<file path="src/rtl/pattern_scan_ctrl.sv">
// pattern_scan_ctrl: feeds a byte stream one byte at a time to an external 4-bit
// window matcher and accumulates the hit count and the first-hit location per frame.
//
// state  | meaning
// S_IDLE | waiting for start; previous results held
// S_LOAD | in_ready high, waiting for the next text byte
// S_EVAL | matcher hit vector sampled, counters updated
// S_DONE | one-cycle done pulse, then back to idle
module pattern_scan_ctrl #(
  parameter int CNT_W = 16,
  parameter int IDX_W = 8
) (
  input  logic             clk,
  input  logic             rst_n,
  input  logic             start,
  input  logic [3:0]       pattern,
  input  logic             abort,
  input  logic             in_valid,
  input  logic [7:0]       in_data,
  input  logic             in_last,
  output logic             in_ready,
  output logic [7:0]       m_text,
  output logic [3:0]       m_pat,
  input  logic [4:0]       m_pos,
  output logic             busy,
  output logic             done,
  output logic [CNT_W-1:0] match_cnt,
  output logic [IDX_W-1:0] byte_cnt,
  output logic             first_found,
  output logic [IDX_W-1:0] first_byte,
  output logic [2:0]       first_pos
);

  typedef enum logic [1:0] {S_IDLE, S_LOAD, S_EVAL, S_DONE} state_t;

  state_t         r_state;
  state_t         w_next;
  logic           w_start_acc;
  logic           w_byte_acc;
  logic           w_eval_upd;
  logic           r_last;
  logic [2:0]     w_pop;
  logic [2:0]     w_hi;
  logic [CNT_W:0] w_sum;

  always_ff @(posedge clk or negedge rst_n) begin
    if (!rst_n) r_state <= S_IDLE;
    else        r_state <= w_next;
  end

  // abort is checked ahead of byte acceptance and in_last so a frame can always be dropped
  always_comb begin
    w_next      = r_state;
    w_start_acc = 1'b0;
    w_byte_acc  = 1'b0;
    w_eval_upd  = 1'b0;
    case (r_state)
      S_IDLE: begin
        if (start) begin
          w_start_acc = 1'b1;
          w_next      = S_LOAD;
        end
      end
      S_LOAD: begin
        if (abort) begin
          w_next = S_IDLE;
        end else if (in_valid) begin
          w_byte_acc = 1'b1;
          w_next     = S_EVAL;
        end
      end
      S_EVAL: begin
        if (abort) begin
          w_next = S_IDLE;
        end else begin
          w_eval_upd = 1'b1;
          w_next     = r_last ? S_DONE : S_LOAD;
        end
      end
      S_DONE:  w_next = S_IDLE;
      default: w_next = S_IDLE;
    endcase
  end

  assign in_ready = (r_state == S_LOAD);
  assign busy     = (r_state != S_IDLE);
  assign done     = (r_state == S_DONE);

  always_comb begin
    w_pop = '0;
    w_hi  = '0;
    for (int k = 0; k < 5; k++) begin
      if (m_pos[k]) begin
        w_pop = w_pop + 3'd1;
        w_hi  = 3'(k);
      end
    end
  end

  // one extra bit catches the carry so the count can clamp at all-ones
  assign w_sum = {1'b0, match_cnt} + (CNT_W+1)'(w_pop);

  always_ff @(posedge clk or negedge rst_n) begin
    if (!rst_n) begin
      m_text      <= '0;
      m_pat       <= '0;
      r_last      <= 1'b0;
      match_cnt   <= '0;
      byte_cnt    <= '0;
      first_found <= 1'b0;
      first_byte  <= '0;
      first_pos   <= '0;
    end else begin
      if (w_start_acc) begin
        m_pat       <= pattern;
        match_cnt   <= '0;
        byte_cnt    <= '0;
        first_found <= 1'b0;
        first_byte  <= '0;
        first_pos   <= '0;
      end
      if (w_byte_acc) begin
        m_text <= in_data;
        r_last <= in_last;
      end
      if (w_eval_upd) begin
        match_cnt <= w_sum[CNT_W] ? {CNT_W{1'b1}} : w_sum[CNT_W-1:0];
        if (byte_cnt != {IDX_W{1'b1}}) byte_cnt <= byte_cnt + IDX_W'(1);
        if (!first_found && (m_pos != 5'd0)) begin
          first_found <= 1'b1;
          first_byte  <= byte_cnt;
          first_pos   <= w_hi;
        end
      end
    end
  end

endmodule

</file>
<file path="config.mk">
export PLATFORM = ihp-sg13g2
export DESIGN_NAME = pattern_scan_ctrl
export DESIGN_NICKNAME = d
export VERILOG_FILES = /design/src/rtl/pattern_scan_ctrl.sv
export SDC_FILE = /design/constraint.sdc
export NUM_CORES = 1
export LEC_CHECK = 0
export ABC_AREA = 1
export BUFFER_PORTS_ARGS = -buffer_cell sg13g2_buf_1
export CORE_MARGIN = 20
export CORE_UTILIZATION = 35
export CTS_CLUSTER_DIAMETER = 60
export CTS_CLUSTER_SIZE = 5
export DETAILED_ROUTE_END_ITERATION = 10
export SYNTH_ARGS = -nofsm -noshare
export SYNTH_HDL_FRONTEND = slang
export SYNTH_SLANG_ARGS = --single-unit
</file>
<file path="constraint.sdc">
create_clock -name clk -period 4.4 [get_ports clk]
set_input_delay 0.22 -clock clk [delete_from_list [all_inputs] [get_ports clk]]
set_output_delay 0.22 -clock clk [all_outputs]
set_load 0.05 [all_outputs]
</file>
<file path="ihp-sg13g2_excerpts/config.mk">
# From ihp-sg13g2/config.mk (excerpt)
# A value set with ?= is a default, which the design's own settings replace.
export DONT_USE_CELLS += \
sg13g2_lgcp_1 \
sg13g2_sighold \
sg13g2_slgcp_1 \
sg13g2_dfrbp_2
export IO_PLACER_V ?= Metal2
export IO_PLACER_H ?= Metal3
export CORE_MARGIN ?= 17.5
export PLACE_DENSITY ?= 0.65
export MIN_ROUTING_LAYER    ?= Metal2
export MAX_ROUTING_LAYER    ?= Metal5
</file>
<file path="ihp-sg13g2_excerpts/tech.lef">
# From ihp-sg13g2/lef/sg13g2_tech.lef (excerpt)
LAYER Metal2
  TYPE ROUTING ;
  DIRECTION VERTICAL ;
  PITCH 0.48 ;
  WIDTH 0.20 ;
END Metal2
LAYER Metal3
  TYPE ROUTING ;
  DIRECTION HORIZONTAL ;
  PITCH 0.42 ;
  WIDTH 0.20 ;
END Metal3
LAYER Metal4
  TYPE ROUTING ;
  DIRECTION VERTICAL ;
  PITCH 0.48 ;
  WIDTH 0.20 ;
END Metal4
LAYER Metal5
  TYPE ROUTING ;
  DIRECTION HORIZONTAL ;
  PITCH 0.42 ;
  WIDTH 0.20 ;
END Metal5
# From ihp-sg13g2/lef/sg13g2_stdcell.lef (excerpt)
SITE CoreSite
  CLASS CORE ;
  SIZE 0.48 BY 3.78 ;
END CoreSite
</file>
<file path="ihp-sg13g2_excerpts/setRC.tcl">
# From ihp-sg13g2/setRC.tcl (excerpt)
# Resistance in kohm and capacitance in pF, per um of wire. Final timing uses extracted values instead.
set_layer_rc -layer Metal2 -resistance 2.53519E-03 -capacitance 1.69121E-04
set_layer_rc -layer Metal3 -resistance 1.54329E-03 -capacitance 1.82832E-04
set_layer_rc -layer Metal4 -resistance 6.31424E-04 -capacitance 1.66454E-04
set_layer_rc -layer Metal5 -resistance 6.84051E-04 -capacitance 8.57431E-05
set_wire_rc -signal -resistance 2.07259E-03 -capacitance 1.73072E-04
set_wire_rc -clock -resistance 2.48603E-03 -capacitance 1.44812E-04
</file>
<file path="ihp-sg13g2_excerpts/cells.lib">
/* Excerpt of the cell library that the flow read, with its values unchanged. Cells: for some kinds
   of gate, the type with the most instances after synthesis (run 1). Some cells of the worst setup
   path after synthesis (run 1) are included. Some of that path's arcs have their delay table, with
   only the index points near the path's slews and loads. Where several tables fit an arc's edges,
   the slowest sets its delay; tables that set no delay on this path are left out. Other cells,
   attributes and tables are omitted. */
/* ihp-sg13g2/lib/sg13g2_stdcell_typ_1p20V_25C.lib */
library (sg13g2_stdcell_typ_1p20V_25C) {
  delay_model : table_lookup;
  capacitive_load_unit (1,pf);
  leakage_power_unit : "1pW";
  time_unit : "1ns";
  voltage_unit : "1V";
  input_threshold_pct_fall : 50;
  input_threshold_pct_rise : 50;
  nom_temperature : 25;
  nom_voltage : 1.2;
  output_threshold_pct_fall : 50;
  output_threshold_pct_rise : 50;
  slew_lower_threshold_pct_fall : 20;
  slew_lower_threshold_pct_rise : 20;
  slew_upper_threshold_pct_fall : 80;
  slew_upper_threshold_pct_rise : 80;
  operating_conditions (sg13g2_stdcell_typ_1p20V_25C) {
    process : 1;
    temperature : 25;
    voltage : 1.2;
  }
  lu_table_template (TIMING_DELAY_7x7ds1) {
    variable_1 : input_net_transition;
    variable_2 : total_output_net_capacitance;
  }
  cell (sg13g2_dfrbpq_1) {
    area : 48.9888;
    cell_leakage_power : 510.516;
    pin (Q) {
      direction : "output";
      function : "IQ";
      max_capacitance : 0.3;
    }
    pin (CLK) {
      direction : "input";
      capacitance : 0.00276968;
      rise_capacitance : 0.00296935;
      fall_capacitance : 0.00253673;
    }
    pin (D) {
      direction : "input";
      capacitance : 0.00141962;
      rise_capacitance : 0.00140953;
      fall_capacitance : 0.00142972;
    }
    pin (RESET_B) {
      direction : "input";
      capacitance : 0.00508666;
      rise_capacitance : 0.00509659;
      fall_capacitance : 0.00507838;
    }
    ff (IQ,IQN) {
      clear : "RESET_B'";
      clocked_on : "CLK";
      next_state : "D";
    }
  }
  cell (sg13g2_inv_1) {
    area : 5.4432;
    cell_leakage_power : 63.0032;
    pin (Y) {
      direction : "output";
      function : "!(A)";
      max_capacitance : 0.3;
    }
    pin (A) {
      direction : "input";
      capacitance : 0.00286745;
      rise_capacitance : 0.0029192;
      fall_capacitance : 0.00281571;
    }
  }
  cell (sg13g2_inv_2) {
    area : 7.2576;
    pin (Y) {
      direction : "output";
      function : "!(A)";
      max_capacitance : 0.6;
      timing () {
        related_pin : "A";
        timing_sense : negative_unate;
        timing_type : combinational;
        cell_fall (TIMING_DELAY_7x7ds1) {
          index_1 ("0.0186, 0.0966, 0.174");
          index_2 ("0.001, 0.0468, 0.078");
          values ( \
            "0.0173028, 0.0716669, 0.106156", \
            "0.0342181, 0.117249, 0.15504", \
            "0.0429622, 0.15119, 0.195612" \
          );
        }
      }
    }
    pin (A) {
      direction : "input";
      capacitance : 0.00567488;
      rise_capacitance : 0.0057764;
      fall_capacitance : 0.00557335;
    }
  }
  cell (sg13g2_nand2_1) {
    area : 7.2576;
    cell_leakage_power : 81.2456;
    pin (Y) {
      direction : "output";
      function : "!(A*B)";
      max_capacitance : 0.3;
    }
    pin (A) {
      direction : "input";
      capacitance : 0.00288593;
      rise_capacitance : 0.00292764;
      fall_capacitance : 0.00284422;
    }
    pin (B) {
      direction : "input";
      capacitance : 0.00297812;
      rise_capacitance : 0.00309603;
      fall_capacitance : 0.0028602;
    }
  }
  cell (sg13g2_nand2b_2) {
    area : 14.5152;
    pin (Y) {
      direction : "output";
      function : "!(!A_N*B)";
      max_capacitance : 0.6;
      timing () {
        related_pin : "B";
        timing_sense : negative_unate;
        timing_type : combinational;
        cell_rise (TIMING_DELAY_7x7ds1) {
          index_1 ("0.0186, 0.0966");
          index_2 ("0.001, 0.0468");
          values ( \
            "0.0202435, 0.0865096", \
            "0.0386663, 0.129232" \
          );
        }
      }
    }
    pin (A_N) {
      direction : "input";
      capacitance : 0.00219968;
      rise_capacitance : 0.00223209;
      fall_capacitance : 0.00216728;
    }
    pin (B) {
      direction : "input";
      capacitance : 0.00561566;
      rise_capacitance : 0.00570838;
      fall_capacitance : 0.00552294;
    }
  }
  cell (sg13g2_nor2b_2) {
    area : 12.7008;
    pin (Y) {
      direction : "output";
      function : "!(A+!B_N)";
      max_capacitance : 0.6;
      timing () {
        related_pin : "A";
        timing_sense : negative_unate;
        timing_type : combinational;
        cell_rise (TIMING_DELAY_7x7ds1) {
          index_1 ("0.0186, 0.0966");
          index_2 ("0.001, 0.0468");
          values ( \
            "0.0307219, 0.166918", \
            "0.0513053, 0.202243" \
          );
        }
      }
    }
    pin (A) {
      direction : "input";
      capacitance : 0.00567165;
      rise_capacitance : 0.00582798;
      fall_capacitance : 0.00551533;
    }
    pin (B_N) {
      direction : "input";
      capacitance : 0.00268047;
      rise_capacitance : 0.00272502;
      fall_capacitance : 0.00263592;
    }
  }
  cell (sg13g2_o21ai_1) {
    area : 9.072;
    cell_leakage_power : 126.64;
    pin (Y) {
      direction : "output";
      function : "!((A1+A2)*B1)";
      max_capacitance : 0.3;
    }
    pin (A1) {
      direction : "input";
      capacitance : 0.00337155;
      rise_capacitance : 0.00346418;
      fall_capacitance : 0.00327892;
    }
    pin (A2) {
      direction : "input";
      capacitance : 0.0033406;
      rise_capacitance : 0.00352754;
      fall_capacitance : 0.00315366;
    }
    pin (B1) {
      direction : "input";
      capacitance : 0.00320963;
      rise_capacitance : 0.00329962;
      fall_capacitance : 0.00311964;
    }
  }
  cell (sg13g2_xnor2_1) {
    area : 14.5152;
    pin (Y) {
      direction : "output";
      function : "!(A^B)";
      max_capacitance : 0.3;
      timing () {
        related_pin : "B";
        timing_sense : positive_unate;
        timing_type : combinational;
        when : "A";
        cell_fall (TIMING_DELAY_7x7ds1) {
          index_1 ("0.0186, 0.0966");
          index_2 ("0.001, 0.0234");
          values ( \
            "0.0719399, 0.16319", \
            "0.103958, 0.197621" \
          );
        }
      }
    }
    pin (A) {
      direction : "input";
      capacitance : 0.00562179;
      rise_capacitance : 0.00565498;
      fall_capacitance : 0.0055886;
    }
    pin (B) {
      direction : "input";
      capacitance : 0.00508831;
      rise_capacitance : 0.00510961;
      fall_capacitance : 0.00506701;
    }
  }
}
</file>
-- After elaboration in Yosys (flattened, before gate mapping)
Cells that the tools add are included.
- register bits: 51
- input bits: 23
- output and inout port bits: 51
- word-level logic and storage cells: 65
- add/sub/neg operators: 6
- equal/unequal tests: 6
- muxes and demuxes: 37
- reduce and logical (&&, ||, !) cells: 7
- operators with widths (cell ; number):
    $mux W16 ; 3
    $mux W8 ; 6
    $mux W3 ; 10
    $add A16 B3 Y17 ; 1
    $add A3 B1 Y3 const B ; 4
    $mux W1 ; 12
    $mux W2 ; 5
    $add A8 B1 Y8 const B ; 1
    $ne A8 B8 Y1 const B ; 1
    $pmux W2 S4 ; 1
    $reduce_bool A5 Y1 ; 1
    $eq A2 B2 Y1 const B ; 2
    $reduce_bool A2 Y1 ; 2
    $ne A3 B3 Y1 const B ; 1
    $eq A2 B1 Y1 const B ; 1
    $logic_not A2 Y1 ; 1
    $ne A2 B2 Y1 const B ; 1
    $reduce_and A2 Y1 ; 1
    $logic_and A1 B1 Y1 ; 1
    $logic_not A1 Y1 ; 1

-- Depth between registers and ports, before layout
Gate-level depths: netlist (run 1).
- word-level depth: 12
- gate-level depth with buffers: 22
- mapped depth without buffers: 22

-- Least setup slack after synthesis (run 1)
Ideal clock, no wire load.
- path kind: input to register
- from: input m_pos[0]
- to: register match_cnt[1]
- setup time: 0.130 ns
- arrival: 1.953 ns
- required time: 4.270 ns
- path slack: 2.317 ns
- stages: 20
- buffers on the path: 1
- cell sequence: nor2_2 inv_2 nand3_1 nand2_1 nand2b_2 nand2_1 xnor2_1 nor2b_2 a21oi_2 nor2b_2 nor2b_2 nor3_2 nand3_1 nor3_2 nand3_1 nor2_2 nand2_2 buf_8 a21o_1 o21ai_1
- word-level cells in the longest chain between the ends: 12
- RTL lines (what ; RTL line ; RTL):
    start: declaration ; 24 ; input logic [4:0] m_pos,
    $mux W1 * ; 93 ; if (m_pos[k]) begin
    $add A3 B1 Y3 ; 94 ; w_pop = w_pop + 3'd1;
    $mux W3 * ; 93 ;
    $add A3 B1 Y3 ; 94 ;
    $mux W3 * ; 93 ;
    $add A3 B1 Y3 ; 94 ;
    $mux W3 * ; 93 ;
    $add A3 B1 Y3 ; 94 ;
    $mux W3 * ; 93 ;
    $add A16 B3 Y17 * ; 101 ; assign w_sum = {1'b0, match_cnt} + (CNT_W+1)'(w_pop);
    $mux W16 * ; 127 ; match_cnt <= w_sum[CNT_W] ? {CNT_W{1'b1}} : w_sum[CNT_W-1:0];
    $mux W16 * ; 126 ; if (w_eval_upd) begin
    end signal: assignment ; 127 ;
    end: declaration ; 27 ; output logic [CNT_W-1:0] match_cnt,
Mark *: on every way between the ends. The rest lies on a longest branch, timed or not.
A chain may end at the register's enable or synchronous reset.

-- Worst setup path after layout (run 1)
- from: input m_pos[1]
- to: register match_cnt[7]
- word-level cells in the longest chain between the ends: 10
- RTL lines (what ; RTL line):
    $mux W3 * ; 93
    $add A3 B1 Y3 ; 94
    $mux W3 * ; 93
    $add A3 B1 Y3 ; 94
    $mux W3 * ; 93
    $add A3 B1 Y3 ; 94
    $mux W3 * ; 93
    $add A16 B3 Y17 * ; 101
    $mux W16 * ; 127
    $mux W16 * ; 126
Marks and branches as above.

-- Cells and area after synthesis (run 1), for the excerpt's cell types
- cells by type (library cell ; number ; total area (sq um)):
    dfrbpq_1 ; 51 ; 2498.4
    o21ai_1 ; 34 ; 308.4
    inv_1 ; 33 ; 179.6
    nand2_1 ; 23 ; 166.9
    xnor2_1 ; 10 ; 145.2
    nor2b_2 ; 3 ; 38.1
    inv_2 ; 2 ; 14.5
    nand2b_2 ; 1 ; 14.5
    other types (19) ; 115 ; 1290.0
    all cells ; 272 ; 4655.7

-- Worst setup path after synthesis (run 1), arc by arc
Ideal clock, no wire load.
- path kind: input to register
- arrival at the input port: 0.2200 ns
- arc by arc (library cell ; arc ; transitions ; input transition (ns) ; load (pF) ; arc delay (ns) ; output arrival (ns)):
    nor2_2 ; A->Y ; fall->rise ; 0.0000 ; 0.0116 ; 0.0647 ; 0.2847
    inv_2 ; A->Y ; rise->fall ; 0.0635 ; 0.0057 ; 0.0343 ; 0.3190
    nand3_1 ; C->Y ; fall->rise ; 0.0228 ; 0.0058 ; 0.0471 ; 0.3661
    nand2_1 ; A->Y ; rise->fall ; 0.0457 ; 0.0055 ; 0.0584 ; 0.4245
    nand2b_2 ; B->Y ; fall->rise ; 0.0481 ; 0.0151 ; 0.0504 ; 0.4750
    nand2_1 ; A->Y ; rise->fall ; 0.0478 ; 0.0051 ; 0.0570 ; 0.5320
    xnor2_1 ; B->Y ; fall->fall ; 0.0461 ; 0.0106 ; 0.1226 ; 0.6545
    nor2b_2 ; A->Y ; fall->rise ; 0.0854 ; 0.0118 ; 0.0835 ; 0.7380
    a21oi_2 ; A2->Y ; rise->fall ; 0.0769 ; 0.0106 ; 0.0834 ; 0.8215
    nor2b_2 ; A->Y ; fall->rise ; 0.0567 ; 0.0058 ; 0.0559 ; 0.8773
    nor2b_2 ; A->Y ; rise->fall ; 0.0490 ; 0.0136 ; 0.0459 ; 0.9232
    nor3_2 ; C->Y ; fall->rise ; 0.0411 ; 0.0133 ; 0.1090 ; 1.0323
    nand3_1 ; A->Y ; rise->fall ; 0.1228 ; 0.0165 ; 0.1817 ; 1.2140
    nor3_2 ; C->Y ; fall->rise ; 0.1834 ; 0.0132 ; 0.1469 ; 1.3609
    nand3_1 ; A->Y ; rise->fall ; 0.1391 ; 0.0139 ; 0.1694 ; 1.5303
    nor2_2 ; B->Y ; fall->rise ; 0.1637 ; 0.0115 ; 0.1063 ; 1.6367
    nand2_2 ; A->Y ; rise->fall ; 0.0887 ; 0.0140 ; 0.0804 ; 1.7171
    buf_8 ; A->X ; fall->fall ; 0.0686 ; 0.0430 ; 0.1018 ; 1.8188
    a21o_1 ; A1->X ; fall->fall ; 0.0330 ; 0.0031 ; 0.1036 ; 1.9224
    o21ai_1 ; B1->Y ; fall->rise ; 0.0288 ; 0.0014 ; 0.0308 ; 1.9532
- arrival: 1.9532 ns
- required time: 4.2699 ns
- path slack: 2.3167 ns

==> impl_summary.txt, run 1 <==
----------------------------------------------------
[Power and ir drop]
  Net switching component of the power ... 397 uW
  Peak supply drop ... 2780 uV
  Share of total power consumed by net switching ... 30.0%
  Cell leakage power ... 0.465 uW
  Part of the total power dissipated in sequential elements ... 58.9%
  Relative contribution of combinational cells to total power ... 27.5%
  Clock network fraction of design power ... 13.5%
  Power per cell area ... 246 nW/um^2
  Internal power consumption ... 928 uW

[Routing]
  Count of unresolved DRC violations after routing ... 0
  Number of vias per cell after detailed routing ... 5.54
  DRC violation total after the first TritonRoute iteration ... 56
  Average routed wire per standard cell ... 24.9 um
  Total number of vias ... 2046
  1st-pass router iterations ... 4
  Final antenna-violating net count ... 0
  Total detailed-routing wirelength ... 9200 um

[Setup path]
  FF-to-FF End ... match_cnt[7]
  Launching element type of the critical path ... input port
  Number of buffer and inverter instances along the worst setup path ... 2
  Largest delay share family, worst path ... simple AND/OR/NAND/NOR gates
  Largest stage delay on the critical path ... 0.21 ns
  Worst R2R Setup Slack ... 2.37 ns
  Max Fanout on Critical Path ... 8
  Cell type of the slowest stage on the worst timing path ... sg13g2_nand3_1
  Worst Setup Path Type ... in -> reg
  Critical Path Most Common Cell ... sg13g2_nand3_1
  Arrival @ worst endpoint ... 2.46 ns
  Launching point of the worst reg2reg path ... match_cnt[0]
  Cell Chain, Critical Path ... buf_1 -> nand2_1 -> nand2_1 -> nand3_1 -> nand3_1 -> nand2_1 -> xnor2_1 -> nor2b_2 -> a21oi_2 -> nor2b_2 -> nor2b_2 -> nor3_2 -> nand3_1 -> nor3_2 -> nand3_1 -> nor2_2 -> nand2_2 -> buf_1 -> a21o_1 -> o21ai_1
  Worst endpoint required time ... 4.50 ns
  Crit end category ... flop
  Worst Reg2Reg Path Length in Cells ... 13

[Yosys]
  Part of the Yosys area used for sequential elements ... 53.7%
  Mean area per synthesized cell ... 17.1 um^2
  Leading post-synthesis cells by cell area ... sg13g2_dfrbpq_1, sg13g2_o21ai_1, sg13g2_mux2_1, sg13g2_a21o_1, sg13g2_nand3_1
  Gate Count Post-Synth ... 272
  Post-synthesis cell type count ... 27
  Total standard cell area after synthesis ... 4660 um^2
  Largest area contributor in the synthesized netlist ... sg13g2_dfrbpq_1
  Net count after synthesis ... 295
  Synthesis-stage register bit count ... 51
  Top cell type's share of synthesized area ... 53.7%
  Yosys warning count ... 1

[Timing]
  Sum of negative setup slack ... 0 ns
  Setup repair after global routing missed its margin ... false
  Max Clk Rate ... 424 MHz
  Final Cycle Share ... 53.6%
  Clk_skew ... 0.00782 ns
  Number of failing hold endpoints at the final stage ... 0
  Transition time at the pin with the least slew margin ... 0.392 ns
  Max-slew violation count ... 0
  Setup violation total in the final timing report ... 0
  Pins over their fanout limit ... 0
  Fin crit period ... 2.36 ns
  Relative slew slack ... 84.3%

[Clocking]
  Gates resized, CTS repair ... 0
  Setup Fix Bufs, Post-CTS ... 0
  Clock sink count ... 51
  CTS tree ... built
  Number of buffers between clock root and the deepest sink ... 2
  Clk pin slew, worst setup/hold paths ... 0.05 ns
  Cell at the root of the clock tree ... sg13g2_buf_4
  Depth of the CTS H-tree ... 3
  Number of clock buffers inserted by TritonCTS ... 9
  Count of hold-fix buffers inserted at cts ... 0
  Clock latency at the later pin of the worst-skew pair ... 0.23 ns

[Global routing]
  Wire length of the first global-routing pass ... 14200 um
  Maximum number of pins on one net before global-route repair ... 9
  Number of antenna violations at the first check in global routing ... 0
  Number of global-route vias before repair ... 2115
  Global route overflow ... 0
  Global-route usage over all layers ... 5.24%

[Layout]
  Number of nets in the finished design ... 389
  Layout cell share with drive strength beyond 1 ... 7.86%
  Antenna Cells ... 0
  Non-filler instance count after layout ... 369
  Most frequent standard cell in the layout excluding fill and tap cells ... sg13g2_buf_1
  Total non-filler cell area in the finished layout ... 5400 um^2
  Commonest cells after routing, fill and taps aside ... sg13g2_buf_1, sg13g2_dfrbpq_1, sg13g2_inv_1
  # fillers ... 791
  P&R area growth vs syn ... 16.0%

[Die]
  Total die area ... 24100 um^2
  Initial core utilization ... 37.0%
  Total number of placement rows ... 29
  Boundary Pins ... 74
  Core area ... 12600 um^2
  Number of well taps ... 0
  Die extent in y ... 155 um
  Overall die width ... 155 um

[Run]
  Max-cap viol count ... 0

[Worst hold path]
  End of the worst hold path ... m_text[3]
  Worst hold start ... in_data[3]
  Worst hold path class ... in -> reg
  Number of stages on the worst hold path ... 2

[Placed design]
  Cell area after placement ... 5240 um^2
  Detail Placement HPWL ... 7470 um
  Final estimated routing congestion in global placement ... 0.513
  Total placed cells including tap cells ... 355
  Number of port buffers ... 73

[Status]
  Run status ... completed

----------------------------------------------------
cell usage after synthesis:
cell type	n
sg13g2_a21o_1	17
sg13g2_a21oi_1	8
sg13g2_a21oi_2	6
sg13g2_a22oi_1	2
sg13g2_and2_1	1
sg13g2_buf_1	8
sg13g2_buf_8	1
sg13g2_dfrbpq_1	51
sg13g2_inv_1	33
sg13g2_inv_2	2
sg13g2_mux2_1	13
sg13g2_nand2_1	23
sg13g2_nand2_2	3
sg13g2_nand2b_1	8
sg13g2_nand2b_2	1
sg13g2_nand3_1	21
sg13g2_nand3b_1	1
sg13g2_nand4_1	1
sg13g2_nor2_1	12
sg13g2_nor2_2	2
sg13g2_nor2b_1	1
sg13g2_nor2b_2	3
sg13g2_nor3_1	4
sg13g2_nor3_2	3
sg13g2_o21ai_1	34
sg13g2_xnor2_1	10
sg13g2_xor2_1	3
kinds of logic after synthesis:
logic type / synth area share (%)
xor+xnor: 4.05
flops: 53.7
buf+inv: 5.92
compound gates: 15.2
simple gates: 16.1
mux: 5.07
stage by stage:
stage | utilization, % | total power [uW] | hold WS, ns | setup WS, ns
after global placement | 41.7 | 1160 | 0.280 | 1.96
after floorplan | - | 1060 | 0.297 | 2.32
final | 42.9 | 1330 | 0.170 | 2.04
after CTS | 42.9 | 1340 | 0.159 | 2.04
after global routing | 42.9 | 1390 | 0.147 | 1.79
after detailed placement | 41.7 | 1160 | 0.284 | 1.80
cell type report:
class / instances / area (um^2) / area share [%]
timing repair buffer: 92 / 668 / 12.4
clock buffer: 9 / 131 / 2.42
clock inverter: 5 / 27.2 / 0.504
inverter: 35 / 194 / 3.60
sequential: 51 / 2500 / 46.3
multi-input combinational: 177 / 1880 / 34.8
registers in the layout (all words and copies together) (netlist names):
register,cells
byte_cnt,8
m_pat,4
m_text,8
first_pos,3
r_last,1
r_state,2
first_byte,8
match_cnt,16
first_found,1
power by group through the flow:
stage / Sequential, uW / Clock [uW] / Combinational (uW)
after floorplan: 915 / 0 / 143
after global placement: 789 / 0 / 368
after detailed placement: 790 / 0 / 371
after CTS: 782 / 187 / 371
after global routing: 790 / 204 / 393
final: 781 / 179 / 365
worst register-to-register path: stages (launching register included):
cell and delay [ns]:
sg13g2_dfrbpq_1 0.23, sg13g2_nor2b_2 0.15, sg13g2_a21oi_2 0.09, sg13g2_nor2b_2 0.06
sg13g2_nor2b_2 0.05, sg13g2_nor3_2 0.13, sg13g2_nand3_1 0.21, sg13g2_nor3_2 0.17
sg13g2_nand3_1 0.20, sg13g2_nor2_2 0.12, sg13g2_nand2_2 0.11, sg13g2_buf_1 0.19
sg13g2_a21o_1 0.14, sg13g2_o21ai_1 0.04
worst max path at each step:
stage | end | depth (start not counted) | startpoint | slack (ns)
floorplan | match_cnt[1] | 20 | m_pos[0] | 2.32
global placement | match_cnt[2] | 21 | m_pos[1] | 1.96
detailed placement | match_cnt[3] | 20 | m_pos[1] | 1.80
CTS | match_cnt[7] | 20 | m_pos[1] | 2.04
global route | match_cnt[7] | 21 | m_pos[1] | 1.79
finish | match_cnt[7] | 20 | m_pos[1] | 2.04
layer usage:
metal / global-route usage [%] / vias to the layer above / wire length, um
Metal5: 0 / - / 0
Metal3: 8.48 / 20 / 4230
Metal2: 13.0 / 890 / 4840
Metal1: - / 1136 / -
Metal4: 0 / 0 / 126
Note: power is estimated with default switching activity, not from simulation.
==> inputs of run 2 (changes only) <==
==> constraint.sdc (replaced) <==
create_clock -name clk -period 2.4 [get_ports clk]
set_input_delay 0.12 -clock clk [delete_from_list [all_inputs] [get_ports clk]]
set_output_delay 0.12 -clock clk [all_outputs]
set_load 0.05 [all_outputs]
==> impl_summary.txt, run 2 (synthesis results as in run 1) <==
----------------------------------------------------
[Status]
  Run status ... completed

[Clocking]
  Clk pin slew, worst setup/hold paths ... 0.05 ns
  Clock latency at the later pin of the worst-skew pair ... 0.23 ns
  Setup Fix Bufs, Post-CTS ... 0
  Clock sink count ... 51
  Number of buffers between clock root and the deepest sink ... 2
  CTS tree ... built
  Gates resized, CTS repair ... 0
  Count of hold-fix buffers inserted at cts ... 0
  Depth of the CTS H-tree ... 3
  Cell at the root of the clock tree ... sg13g2_buf_4
  Number of clock buffers inserted by TritonCTS ... 9

[Setup path]
  Largest stage delay on the critical path ... 0.19 ns
  Arrival @ worst endpoint ... 2.27 ns
  Cell type of the slowest stage on the worst timing path ... sg13g2_nand3_1
  Worst endpoint required time ... 2.50 ns
  Critical Path Most Common Cell ... sg13g2_nand3_1
  Largest delay share family, worst path ... simple AND/OR/NAND/NOR gates
  Cell Chain, Critical Path ... buf_1 -> nand2_1 -> nand2_1 -> nand3_1 -> nand3_1 -> nand2_1 -> xnor2_1 -> nor2b_2 -> a21oi_2 -> nor2b_2 -> nor2b_2 -> nor3_2 -> nand3_1 -> nor3_2 -> nand3_1 -> nor2_2 -> nand2_2 -> buf_1 -> a21o_1 -> o21ai_1
  Worst Setup Path Type ... in -> reg
  Launching point of the worst reg2reg path ... match_cnt[0]
  Number of buffer and inverter instances along the worst setup path ... 2
  Launching element type of the critical path ... input port
  Timing startpoint of the critical path ... m_pos[1]
  Max Fanout on Critical Path ... 8
  Crit end category ... flop

[Die]
  Total die area ... 24100 um^2
  Core area ... 12600 um^2
  Overall die width ... 155 um
  Number of well taps ... 0
  Die extent in y ... 155 um
  Total number of placement rows ... 29
  Initial core utilization ... 37.0%
  Boundary Pins ... 74

[Global routing]
  Global route overflow ... 0
  Number of antenna violations at the first check in global routing ... 0
  Maximum number of pins on one net before global-route repair ... 9
  Wire length of the first global-routing pass ... 13700 um
  Global-route usage over all layers ... 5.11%
  Number of global-route vias before repair ... 2095

[Layout]
  P&R area growth vs syn ... 16.3%
  Layout cell share with drive strength beyond 1 ... 7.82%
  Max reg flops ... 16
  # fillers ... 775
  Antenna Cells ... 0
  Number of nets in the finished design ... 391
  Total area of sequential cells ... 2500 um^2
  Commonest cells after routing, fill and taps aside ... sg13g2_buf_1, sg13g2_dfrbpq_1, sg13g2_inv_1
  Register with the most flip-flops ... match_cnt
  Area taken by multi-input logic gates ... 1880 um^2
  Most frequent standard cell in the layout excluding fill and tap cells ... sg13g2_buf_1

[Routing]
  Number of vias per cell after detailed routing ... 5.50
  Total number of vias ... 2039
  Average routed wire per standard cell ... 24.3 um
  Final antenna-violating net count ... 0
  Total detailed-routing wirelength ... 9020 um
  Count of unresolved DRC violations after routing ... 0
  1st-pass router iterations ... 4
  Total Metal4 wirelength after detailed routing ... 47 um
  DRC violation total after the first TritonRoute iteration ... 82
  DRT Metal2 WL ... 4740 um
  Sum of Metal3 wire segment lengths after detailed routing ... 4230 um

[Timing]
  Setup violation total in the final timing report ... 0
  Sum of negative setup slack ... 0 ns
  Number of failing hold endpoints at the final stage ... 0
  Fin crit period ... 2.16 ns
  Pins over their fanout limit ... 0
  Transition time at the pin with the least slew margin ... 0.395 ns
  Setup slack after layout ... 0.238 ns
  Max-slew violation count ... 0
  Max Clk Rate ... 463 MHz
  Final Cycle Share ... 90.1%
  Relative slew slack ... 84.2%
  Setup repair after global routing missed its margin ... false
  Clk_skew ... 0.00457 ns

[Power and ir drop]
  Cell leakage power ... 0.471 uW
  Share of total power consumed by net switching ... 29.9%
  Peak supply drop ... 6840 uV
  Relative contribution of combinational cells to total power ... 27.5%
  Power per cell area ... 449 nW/um^2
  Net switching component of the power ... 728 uW
  Clock network fraction of design power ... 13.7%
  Internal power consumption ... 1700 uW
  Part of the total power dissipated in sequential elements ... 58.8%

[Worst hold path]
  Worst hold path class ... in -> reg
  Worst hold start ... pattern[3]

[Placed design]
  Number of port buffers ... 73
  Final estimated routing congestion in global placement ... 0.513
  Detail Placement HPWL ... 7310 um
  Worst Setup Slack post-DPL ... 0.0267 ns

[Run]
  Max-cap viol count ... 0

----------------------------------------------------
run 2: layout make-up:
cell class / instances / area share, %
Clock buffer: 9 / 2.41
Clock inverter: 5 / 0.503
Inverter: 35 / 3.59
Multi-Input combinational cell: 177 / 34.8
Sequential cell: 51 / 46.1
Timing Repair Buffer: 94 / 12.6
run 2: metrics by stage:
step | instance area [um^2] | util [%] | instances | hold slack [ns] | total power [uW]
after global routing | 5410 | 43.1 | 371 | 0.0518 | 2540
after CTS | 5410 | 43.1 | 371 | 0.0583 | 2460
after floorplan | 4660 | - | 272 | 0.217 | 1940
after global placement | 5260 | 41.8 | 357 | 0.281 | 2130
after detailed placement | 5260 | 41.8 | 357 | 0.284 | 2130
final | 5410 | 43.1 | 371 | 0.0693 | 2430
run 2: path summary, 6_finish.rpt:
kind / to / slack, ns / depth (start not counted)
worst max-delay path: match_cnt[1] / 0.24 / 20
worst min-delay path: m_pat[3] / 0.07 / 2
worst max register to register: match_cnt[1] / 0.45 / 13
worst min register to register: first_byte[5] / 0.30 / 2
max in group asynchronous: match_cnt[4] / 1.54 / 4
min in group asynchronous: first_byte[4] / 0.19 / 1
run 2: routing by layer:
layer | track usage (%) | share of wire (%)
Metal3 | 8.39 | 47
Metal4 | 0 | 0.52
Metal2 | 12.6 | 53
Metal5 | 0 | 0
run 2: power by group through the flow:
stage / logic [uW] / registers (uW) / clock network [uW]
CTS: 682 / 1430 / 342
floorplan: 262 / 1680 / 0
detailed placement: 683 / 1450 / 0
global route: 721 / 1450 / 369
finish: 670 / 1430 / 332
global placement: 678 / 1450 / 0
